<file path="src/rtl/databus_arbiter.sv">
// databus_arbiter: 4-requester round-robin bus arbiter with a per-owner hold limit.
// Define DBUS_ARB_PRIO0_EN to give requester 0 absolute priority. Requester 0 then
// preempts any other owner and is exempt from the hold limit.
// Without DBUS_ARB_PRIO0_EN the arbiter is pure round-robin.
module databus_arbiter #(
  parameter int unsigned MAX_HOLD = 4
) (
  input  logic       clk,
  input  logic       reset,
  input  logic [3:0] req,
  input  logic [3:0] reg_in0,
  input  logic [3:0] reg_in1,
  input  logic [3:0] reg_in2,
  input  logic [3:0] reg_in3,
  output logic [3:0] grant,
  output logic [1:0] select_source,
  output logic       bus_valid,
  output logic [3:0] databus
);

  localparam int unsigned NREQ  = 4;
  localparam int unsigned IDX_W = 2;
  localparam int unsigned CNT_W = 4;
  localparam logic [CNT_W-1:0] HOLD_LIMIT = CNT_W'(MAX_HOLD);
  localparam logic [CNT_W-1:0] HOLD_SAT   = {CNT_W{1'b1}};

  typedef enum logic {IDLE = 1'b0, GRANT = 1'b1} state_e;

  state_e             state_q, state_d;
  logic [NREQ-1:0]    grant_q, grant_d;
  logic [IDX_W-1:0]   sel_q, sel_d;
  logic               valid_q, valid_d;
  logic [CNT_W-1:0]   hold_q, hold_d;
  logic [IDX_W-1:0]   ptr_q, ptr_d;
  logic [IDX_W-1:0]   rel_ptr;

  // First set request bit searching p, p+1, ... mod 4 (caller guarantees r != 0)
  function automatic logic [IDX_W-1:0] rr_pick(input logic [IDX_W-1:0] p,
                                               input logic [NREQ-1:0] r);
    logic [IDX_W-1:0] idx;
    logic             found;
    rr_pick = p;
    found   = 1'b0;
    for (int unsigned k = 0; k < NREQ; k++) begin
      idx = p + IDX_W'(k);
      if (!found && r[idx]) begin
        rr_pick = idx;
        found   = 1'b1;
      end
    end
  endfunction

  // Winner of a fresh arbitration from pointer p
  function automatic logic [IDX_W-1:0] arb_pick(input logic [IDX_W-1:0] p,
                                                input logic [NREQ-1:0] r);
`ifdef DBUS_ARB_PRIO0_EN
    arb_pick = r[0] ? IDX_W'(0) : rr_pick(p, r);
`else
    arb_pick = rr_pick(p, r);
`endif
  endfunction

  // Next-state and registered-output computation
  always_comb begin
    state_d = state_q;
    sel_d   = sel_q;
    hold_d  = hold_q;
    ptr_d   = ptr_q;
    rel_ptr = sel_q + IDX_W'(1);

    case (state_q)
      IDLE: begin
        if (|req) begin
          state_d = GRANT;
          sel_d   = arb_pick(ptr_q, req);
          hold_d  = CNT_W'(1);
        end
      end
      GRANT: begin
`ifdef DBUS_ARB_PRIO0_EN
        if (sel_q != IDX_W'(0) && req[0]) begin
          sel_d  = IDX_W'(0);
          hold_d = CNT_W'(1);
          ptr_d  = rel_ptr;
        end else if (sel_q == IDX_W'(0) && req[0]) begin
          hold_d = (hold_q == HOLD_SAT) ? hold_q : hold_q + CNT_W'(1);
        end else
`endif
        if (req[sel_q] && hold_q < HOLD_LIMIT) begin
          hold_d = hold_q + CNT_W'(1);
        end else begin
          ptr_d = rel_ptr;
          if (|req) begin
            sel_d  = arb_pick(rel_ptr, req);
            hold_d = CNT_W'(1);
          end else begin
            state_d = IDLE;
          end
        end
      end
      default: state_d = IDLE;
    endcase

    grant_d = (state_d == GRANT) ? (NREQ'(1) << sel_d) : '0;
    valid_d = (state_d == GRANT);
  end

  // State and output registers with synchronous reset
  always_ff @(posedge clk) begin
    if (reset) begin
      state_q <= IDLE;
      grant_q <= '0;
      sel_q   <= '0;
      valid_q <= 1'b0;
      hold_q  <= '0;
      ptr_q   <= '0;
    end else begin
      state_q <= state_d;
      grant_q <= grant_d;
      sel_q   <= sel_d;
      valid_q <= valid_d;
      hold_q  <= hold_d;
      ptr_q   <= ptr_d;
    end
  end

  assign grant         = grant_q;
  assign select_source = sel_q;
  assign bus_valid     = valid_q;

  // Shared bus mux, forced to zero while nobody owns the bus
  always_comb begin
    databus = '0;
    if (valid_q) begin
      case (sel_q)
        2'd0:    databus = reg_in0;
        2'd1:    databus = reg_in1;
        2'd2:    databus = reg_in2;
        default: databus = reg_in3;
      endcase
    end
  end

endmodule

</file>
<file path="config.mk">
export PLATFORM = ihp-sg13g2
export DESIGN_NAME = databus_arbiter
export DESIGN_NICKNAME = d
export VERILOG_FILES = /design/src/rtl/databus_arbiter.sv
export SDC_FILE = /design/constraint.sdc
export NUM_CORES = 1
export LEC_CHECK = 0
export ABC_AREA = 1
export ABC_CLOCK_PERIOD_IN_PS = 1300
export BUFFER_PORTS_ARGS = -buffer_cell sg13g2_buf_2
export CAP_MARGIN = 20
export CORE_MARGIN = 20
export CORE_UTILIZATION = 49
export DETAILED_ROUTE_END_ITERATION = 12
export PLACE_DENSITY = 0.9
export SYNTH_ARGS = -nofsm -noshare
export SYNTH_HDL_FRONTEND = slang
export SYNTH_SLANG_ARGS = --single-unit
</file>
<file path="constraint.sdc">
create_clock -name clk -period 1.3 [get_ports clk]
set_clock_uncertainty 0.05 [all_clocks]
set_input_delay 0.195 -clock clk [delete_from_list [all_inputs] [get_ports clk]]
set_output_delay 0.195 -clock clk [all_outputs]
set_load 0.03 [all_outputs]
</file>
==> results of run 1 <==
==> per-stage QoR <==
stage	power, mW	worst slack [ps]	util (%)	instances
global placement	1.79	-18.7	63.5	220
floorplan	1.52	22.7	-	177
finish	2.02	-73.8	66.4	231
CTS	1.97	-47.0	65.4	228
global route	2.18	-185	66.4	231
detailed placement	1.81	-48.7	63.5	220
==> kinds of logic after synthesis <==
kind of cell / count (synthesis) / share of synthesized area (%)
other: 1 / 0.365
AOI/OAI and AO/OA: 33 / 16.4
and+or+nand+nor: 94 / 39.8
buffers and inverters: 20 / 8.49
DFF: 13 / 32.0
xor gates and xnor gates: 4 / 2.92
==> power by group through the flow <==
stage               combinational [mW]  sequential, mW  clock [mW]
floorplan                        0.735           0.781           0
global placement                  1.05           0.734           0
detailed placement                1.07           0.738           0
CTS                               1.11           0.728       0.134
global route                      1.30           0.733       0.148
finish                            1.16           0.729       0.129
==> sequential cells by signal (all words and copies together) (netlist names) <==
name	flops
grant	4
hold_q	4
bus_valid	1
select_source	2
ptr_q	2
==> worst max path at each step <==
| stage | end | depth (start not counted) | startpoint | slack (ps) |
|---|---|---|---|---|
| 2_1_floorplan | grant[2]$_SDFF_PP0_ | 13 | select_source[1]$_SDFF_PP0_ | 20 |
| 3_3_place_gp | grant[0]$_SDFF_PP0_ | 14 | ptr_q[0]$_SDFFE_PP0P_ | -20 |
| 3_5_place_dp | grant[1]$_SDFF_PP0_ | 14 | ptr_q[0]$_SDFFE_PP0P_ | -50 |
| 4_1_cts | grant[1]$_SDFF_PP0_ | 12 | select_source[0]$_SDFF_PP0_ | -50 |
| 5_1_grt | grant[1]$_SDFF_PP0_ | 13 | select_source[0]$_SDFF_PP0_ | -180 |
| 6_report | grant[1]$_SDFF_PP0_ | 12 | select_source[0]$_SDFF_PP0_ | -70 |
==> repair_timing <==
item / CTS / global route
cloned: 0 / 0
pin swaps: 5 / 3
endpoints found under the setup margin: 5 / 10
hold buffers: 0 / 0
gates resized for setup: 4 / 4
hold endpoints to repair: 0 / 0
setup buffers: 4 / 4
==> placed cells by master (no fill, tap or decap), types with 2 or more instances in the layout <==
cell type | netlist | layout
inv_1 | 14 | 15
dfrbpq_2 | 0 | 4
o21ai_1 | 9 | 9
nor2_1 | 13 | 9
nand3_1 | 13 | 13
buf_1 | 0 | 20
a21oi_2 | 2 | 3
a21oi_1 | 13 | 12
buf_2 | 0 | 35
dfrbpq_1 | 13 | 9
nand2_1 | 47 | 46
a22oi_1 | 9 | 9
tiehi | 1 | 13
nor2_2 | 6 | 10
xnor2_1 | 2 | 2
nor2b_1 | 4 | 4
nand2_2 | 7 | 8
xor2_1 | 2 | 2
inv_4 | 2 | 2
==> routing by layer <==
| metal | share of wire [%] | global-route usage (%) | wire [µm] |
|---|---|---|---|
| Metal3 | 43 | 7.91 | 1810 |
| Metal2 | 56 | 15.6 | 2380 |
| Metal5 | 0 | 0 | 0 |
| Metal4 | 0.97 | 0 | 41 |
==> final cells by class <==
| class | instances | area [µm²] |
|---|---|---|
| sequential | 13 | 644 |
| inverter | 17 | 116 |
| fill | 213 | 1290 |
| multi-input combinational | 131 | 1200 |
| clock buffer | 3 | 27.2 |
| timing repair buffer | 53 | 459 |
| tie | 13 | 94.3 |
| clock inverter | 1 | 5.44 |
==> flow_summary.rst, run 1 <==
.. list-table::
   :header-rows: 1

   * - Metric
     - Value
   * - Depth of the worst register-to-register path
     - 12
   * - First-pass GRT wire length
     - 6880 µm
   * - CP max-delay cell
     - dfrbpq_2
   * - Placement-stage cell area
     - 2430 µm²
   * - Synth area leader
     - dfrbpq_1
   * - Final hold slack
     - 118 ps
   * - Total track usage
     - 5.60%
   * - Fraction of post-synthesis cell area in the top cell type by area
     - 32.0%
   * - Final critical-path setup slack
     - -73.8 ps
   * - Most instantiated flip-flop cell in the synthesis netlist
     - dfrbpq_1
   * - Path category of the worst min-delay check
     - in -> reg
   * - Vias in the first global route
     - 1178
   * - Worst path arrival time
     - 1370 ps
   * - Via density
     - 5.27
   * - Number of max-fanout violations in the final report
     - 0
   * - Number of well taps
     - 0
   * - Peak supply drop
     - 4.68 mV
   * - Area contributors post-synth
     - dfrbpq_1 (32%), nand2_1 (17%), a21oi_1 (5.9%)
   * - Die Ht
     - 104 µm
   * - Average cell area after synthesis
     - 12.1 µm²
   * - FF+latch count, synth
     - 13
   * - Final hold violation count
     - 0
   * - Final sum of negative setup slack
     - -294 ps
   * - Data required time at the worst endpoint
     - 1290 ps
   * - Final routed DRC violation total
     - 0
   * - Reported net switching power
     - 0.840 mW
   * - Violated checks
     - negative setup slack
   * - Delay of the slowest critical-path stage
     - 240 ps
   * - Antenna violations before repair
     - 0
   * - Number of violations of the max-capacitance limit
     - 0
   * - Latest clock arrival within the worst-skew pair
     - 180 ps
   * - Deepest clock path buffer count
     - 2
   * - Cell count of the worst hold path
     - 2
   * - Number of antenna diodes
     - 0
   * - Cell-by-cell trace of the critical path
     - buf_8 -> o21ai_1 -> nand2_1 -> nand2_2 -> nor2b_1 -> nor2_2 -> nand2_2 -> a21oi_2 -> nand2_2 -> nand2_2 -> nand3_1 -> nor2_1
   * - CTS Root Buffer Type
     - buf_2
   * - Post-route cell area
     - 2550 µm²
   * - Crit path kind
     - reg -> reg
   * - Sequential power share
     - 36.1%
   * - Detailed Place HPWL
     - 3470 µm
   * - Clock slew seen by the registers of the worst setup and hold paths
     - 80 ps
   * - Cell repeated most along the worst path
     - nand2_2
   * - Final Routed Wirelength
     - 4230 µm
   * - Power Internal
     - 1.18 mW
   * - Post-synthesis cell area
     - 1990 µm²
   * - CP startpoint kind
     - flip-flop
   * - Hold Path Origin
     - reset
   * - Fraction of final layout cells sized beyond drive strength 1
     - 28.6%
   * - Effective utilization at floorplan
     - 51.9%
   * - Floorplan die area
     - 10800 µm²
   * - Count of port buffers added during placement
     - 32
   * - Starting DRT DRC Count
     - 65
   * - Leakage Power
     - 93.6 nW
   * - Worst Max-Slew Pin Slew
     - 263 ps
   * - Total Nets Final
     - 254
   * - Number of H-tree branching levels
     - 1
   * - Register-to-register setup slack
     - -70 ps
   * - Unrepaired setup endpoints after global routing
     - yes
   * - TritonCTS clock tree
     - done
   * - Number of buffers and inverters on the critical path
     - 1
   * - Cell count after synthesis
     - 165
   * - Pin count of the biggest net entering global routing
     - 9
   * - Total core area
     - 3830 µm²
   * - Endpoint of the worst hold-timing path
     - select_source[1]$_SDFF_PP0_
   * - Most frequent cell after synthesis
     - nand2_1
   * - First-pass iteration count of the detailed router
     - 4
   * - Share of the yosys chip area belonging to registers
     - 32.0%
   * - Number of vias in the routed layout
     - 1217
   * - Rel. slew slack
     - 89.5%
   * - Post-synth cell types
     - 23
   * - Clock network fraction of total power
     - 6.4%
   * - Outcome
     - finished with violations
   * - Top cells by count, synth
     - nand2_1 (47), inv_1 (14)
   * - Switching share of power
     - 41.6%
   * - X dimension of the die
     - 104 µm
   * - Number of warning messages in the yosys log
     - 1
   * - DRT antenna net count
     - 0
   * - Area grow syn2layout
     - 28.0%
   * - Share of total power in combinational logic
     - 57.5%
   * - Floorplan row count
     - 16
   * - Grt ovf
     - 0
   * - Routed WL per cell
     - 18.3 µm
   * - Num CTS Buffers
     - 3
   * - Crit Reg-Reg Endpoint
     - grant[1]$_SDFF_PP0_
   * - Max frequency
     - 0.728 GHz
   * - Family with the most delay on the worst path
     - simple AND/OR/NAND/NOR gates
   * - Critical Path Fanout Max
     - 7
   * - Pwr per Cell Area
     - 793 nW/µm²
   * - Number of top-level design ports
     - 33
   * - Count of pins over their slew limit
     - 0
   * - Source of the worst register-to-register timing path
     - select_source[0]$_SDFF_PP0_
   * - Min Tclk post-route
     - 1370 ps
   * - CTS sink cnt
     - 13
   * - Fin crit share
     - 106%
   * - Total of endpoints with negative setup slack in the final report
     - 6
   * - Endpoint kind of the worst setup timing path
     - flip-flop
   * - Routability cong.
     - 0.582
Note: power is estimated with default switching activity, not from simulation.
==> run 2, diff against run 1 <==
- ABC_CLOCK_PERIOD_IN_PS: 1300 -> 1150
- clock period: 1.3 -> 1.15 ns (I/O delays scaled with it)
==> run 2 against run 1 <==
Net effect:
- the flow still finishes with violations (negative setup slack)
- clock-buffer cell count is the same
- utilization grew 4.4 points
- largest cell class unchanged
- die area is the same
- highest routed layer unchanged
==> flow_summary.rst, run 2 (synthesized netlist as in run 1, its figures left out) <==
.. list-table::
   :header-rows: 1

   * - Metric
     - Value
   * - Final hold violation count
     - 0 (unchanged)
   * - Antenna violations before repair
     - 0 (unchanged)
   * - Fin crit share
     - 118% (+12 points)
   * - Final core utilization
     - 70.8% (+4.4 points)
   * - Routed WL per cell
     - 18.9 µm (+3.0%)
   * - Num CTS Buffers
     - 3 (unchanged)
   * - Number of violations of the max-capacitance limit
     - 0 (unchanged)
   * - Final-layout fill cell count
     - 193 (-9.4%)
   * - Via density
     - 5.30 (+0.51%)
   * - Delay of the slowest critical-path stage
     - 230 ps (about the same)
   * - Worst path arrival time
     - 1360 ps (about the same)
   * - Outcome
     - finished with violations
   * - Unrepaired setup endpoints after global routing
     - yes
   * - Cell-by-cell trace of the critical path
     - buf_8 -> o21ai_1 -> nand2_2 -> o21ai_1 -> buf_1 -> buf_1 -> o21ai_1 -> nand2_1 -> nand2_2 -> nand2_2 -> nand3_1 -> nor2_1
   * - Final routed DRC violation total
     - 0 (unchanged)
   * - Critical Path Fanout Max
     - 8 (+1)
   * - Endpoint kind of the worst setup timing path
     - flip-flop
   * - Depth of the worst register-to-register path
     - 12 (unchanged)
   * - X dimension of the die
     - 104 µm (unchanged)
   * - Final sum of negative setup slack
     - -1680 ps (-1390 ps)
   * - Total core area
     - 3830 µm² (unchanged)
   * - Area grow syn2layout
     - 36.5%
   * - Max frequency
     - 0.737 GHz (+1.3%)
   * - Floorplan die area
     - 10800 µm² (unchanged)
   * - Violated checks
     - negative setup slack
   * - CP max-delay cell
     - dfrbpq_2
   * - Data required time at the worst endpoint
     - 1150 ps (-140 ps)
   * - Effective utilization at floorplan
     - 51.9% (unchanged)
   * - CTS sink cnt
     - 13 (unchanged)
   * - Cell count of the worst hold path
     - 2 (unchanged)
   * - Final hold slack
     - 103 ps (-14.9 ps)
   * - Leakage Power
     - 88.1 nW (-5.9%)
   * - Routability cong.
     - 0.563 (-3.4%)
   * - Floorplan row count
     - 16 (unchanged)
   * - Final critical-path setup slack
     - -206 ps (-132 ps)
   * - Pin count of the biggest net entering global routing
     - 9 (unchanged)
   * - Worst Max-Slew Pin Slew
     - 260 ps (-2.35 ps)
   * - Placement-stage cell area
     - 2540 µm² (+4.3%)
   * - Number of max-fanout violations in the final report
     - 0 (unchanged)
   * - Min Tclk post-route
     - 1360 ps (-17.9 ps)
   * - Grt ovf
     - 0 (unchanged)
   * - Number of well taps
     - 0 (unchanged)
   * - Total of endpoints with negative setup slack in the final report
     - 10 (+4)
   * - Number of vias in the routed layout
     - 1292 (+6.2%)
   * - CTS Root Buffer Type
     - buf_2
   * - Rel. slew slack
     - 89.6% (+0.094 points)
   * - Latest clock arrival within the worst-skew pair
     - 170 ps (about the same)
   * - First-pass iteration count of the detailed router
     - 4 (unchanged)
   * - TritonCTS clock tree
     - done
   * - Cells after DPL
     - 233 (+5.9%)
   * - Final Instance Count excl. Fillers
     - 244 (+5.6%)
   * - Number of top-level design ports
     - 33 (unchanged)
   * - Starting DRT DRC Count
     - 65 (unchanged)
   * - Count of port buffers added during placement
     - 32 (unchanged)
   * - CTS Hold Buffers Added
     - 0 (unchanged)
   * - Most used cells in the layout excluding fill and tap cells
     - nand2_1 (38), buf_2 (38), buf_1 (28)
   * - Final Routed Wirelength
     - 4600 µm (+8.8%)
   * - Die Ht
     - 104 µm (unchanged)
   * - Setup slack at placement
     - -195 ps (-147 ps)
   * - Path category of the worst min-delay check
     - in -> reg
   * - Count of pins over their slew limit
     - 0 (unchanged)
   * - Total Nets Final
     - 267 (+5.1%)
   * - CP startpoint kind
     - flip-flop
   * - Post-route total power
     - 2.42 mW (+20%)
   * - Post-route cell area
     - 2710 µm² (+6.6%)
   * - Deepest clock path buffer count
     - 2 (unchanged)
   * - DRT antenna net count
     - 0 (unchanged)
   * - Clock slew seen by the registers of the worst setup and hold paths
     - 80 ps (about the same)
   * - Detailed Place HPWL
     - 3720 µm (+7.2%)
   * - Number of H-tree branching levels
     - 1 (unchanged)
   * - Number of antenna diodes
     - 0 (unchanged)
   * - Fraction of final layout cells sized beyond drive strength 1
     - 34.0% (+5.4 points)
   * - Pwr per Cell Area
     - 893 nW/µm² (+13%)
   * - First-pass GRT wire length
     - 7330 µm (+6.5%)
   * - Peak supply drop
     - 6.46 mV (+38%)
   * - Crit path kind
     - reg -> reg
   * - Vias in the first global route
     - 1209 (+2.6%)
   * - Total track usage
     - 6.19% (+0.59 points)
-- run 2: changes by cell type in the layout (fill, tap and decap cells not counted), moves of 3 or more --
cell | before | now
buf_2 | 35 | 38
nand2_1 | 46 | 38
nand2_2 | 8 | 16
buf_1 | 20 | 28
-- run 2: routing by layer --
metal | global-route usage, % | part of all wire, % | wire [µm]
Metal5 | 0 | 0 | 0
Metal4 | 0 | 4.1 | 187
Metal3 | 8.68 | 42 | 1930
Metal2 | 17.3 | 54 | 2480
-- run 2: worst paths after layout --
kind,from,slack [ps],to
max,select_source[0]$_SDFF_PP0_,-210,grant[1]$_SDFF_PP0_
min,reset,100,hold_q[2]$_SDFF_PP0_
max reg2reg,select_source[0]$_SDFF_PP0_,-210,grant[1]$_SDFF_PP0_
min reg2reg,hold_q[3]$_SDFF_PP0_,250,hold_q[3]$_SDFF_PP0_
-- run 2: cell type report --
| type | instances | area, µm² | share of cell area, % |
|---|---|---|---|
| timing repair buffer | 66 | 582 | 21.5 |
| clock buffer | 3 | 27.2 | 1.00 |
| inverter | 17 | 120 | 4.41 |
| tie | 13 | 94.3 | 3.48 |
| clock inverter | 1 | 5.44 | 0.201 |
| sequential | 13 | 642 | 23.7 |
| multi-input combinational | 131 | 1240 | 45.8 |
-- run 2: critical path, delay by kind of cell, from the launching register on --
family / cells / cell delay (ps)
buffers and inverters: 3 / 290
DFF: 1 / 230
and+or+nand+nor: 6 / 390
AOI/OAI and AO/OA: 3 / 280
-- run 2: report_power, final --
part	total [mW]	switching, mW	internal, mW
Combinational	1.46	0.859	0.600
Clock	0.147	0.0921	0.0551
Sequential	0.818	0.0664	0.752
-- run 2: repair_timing --
item / in CTS / in global routing
cloned: 0 / 0
endpoints found under the setup margin: 15 / 15
pin swaps: 24 / 12
resized for setup: 19 / 6
setup buffers: 4 / 4
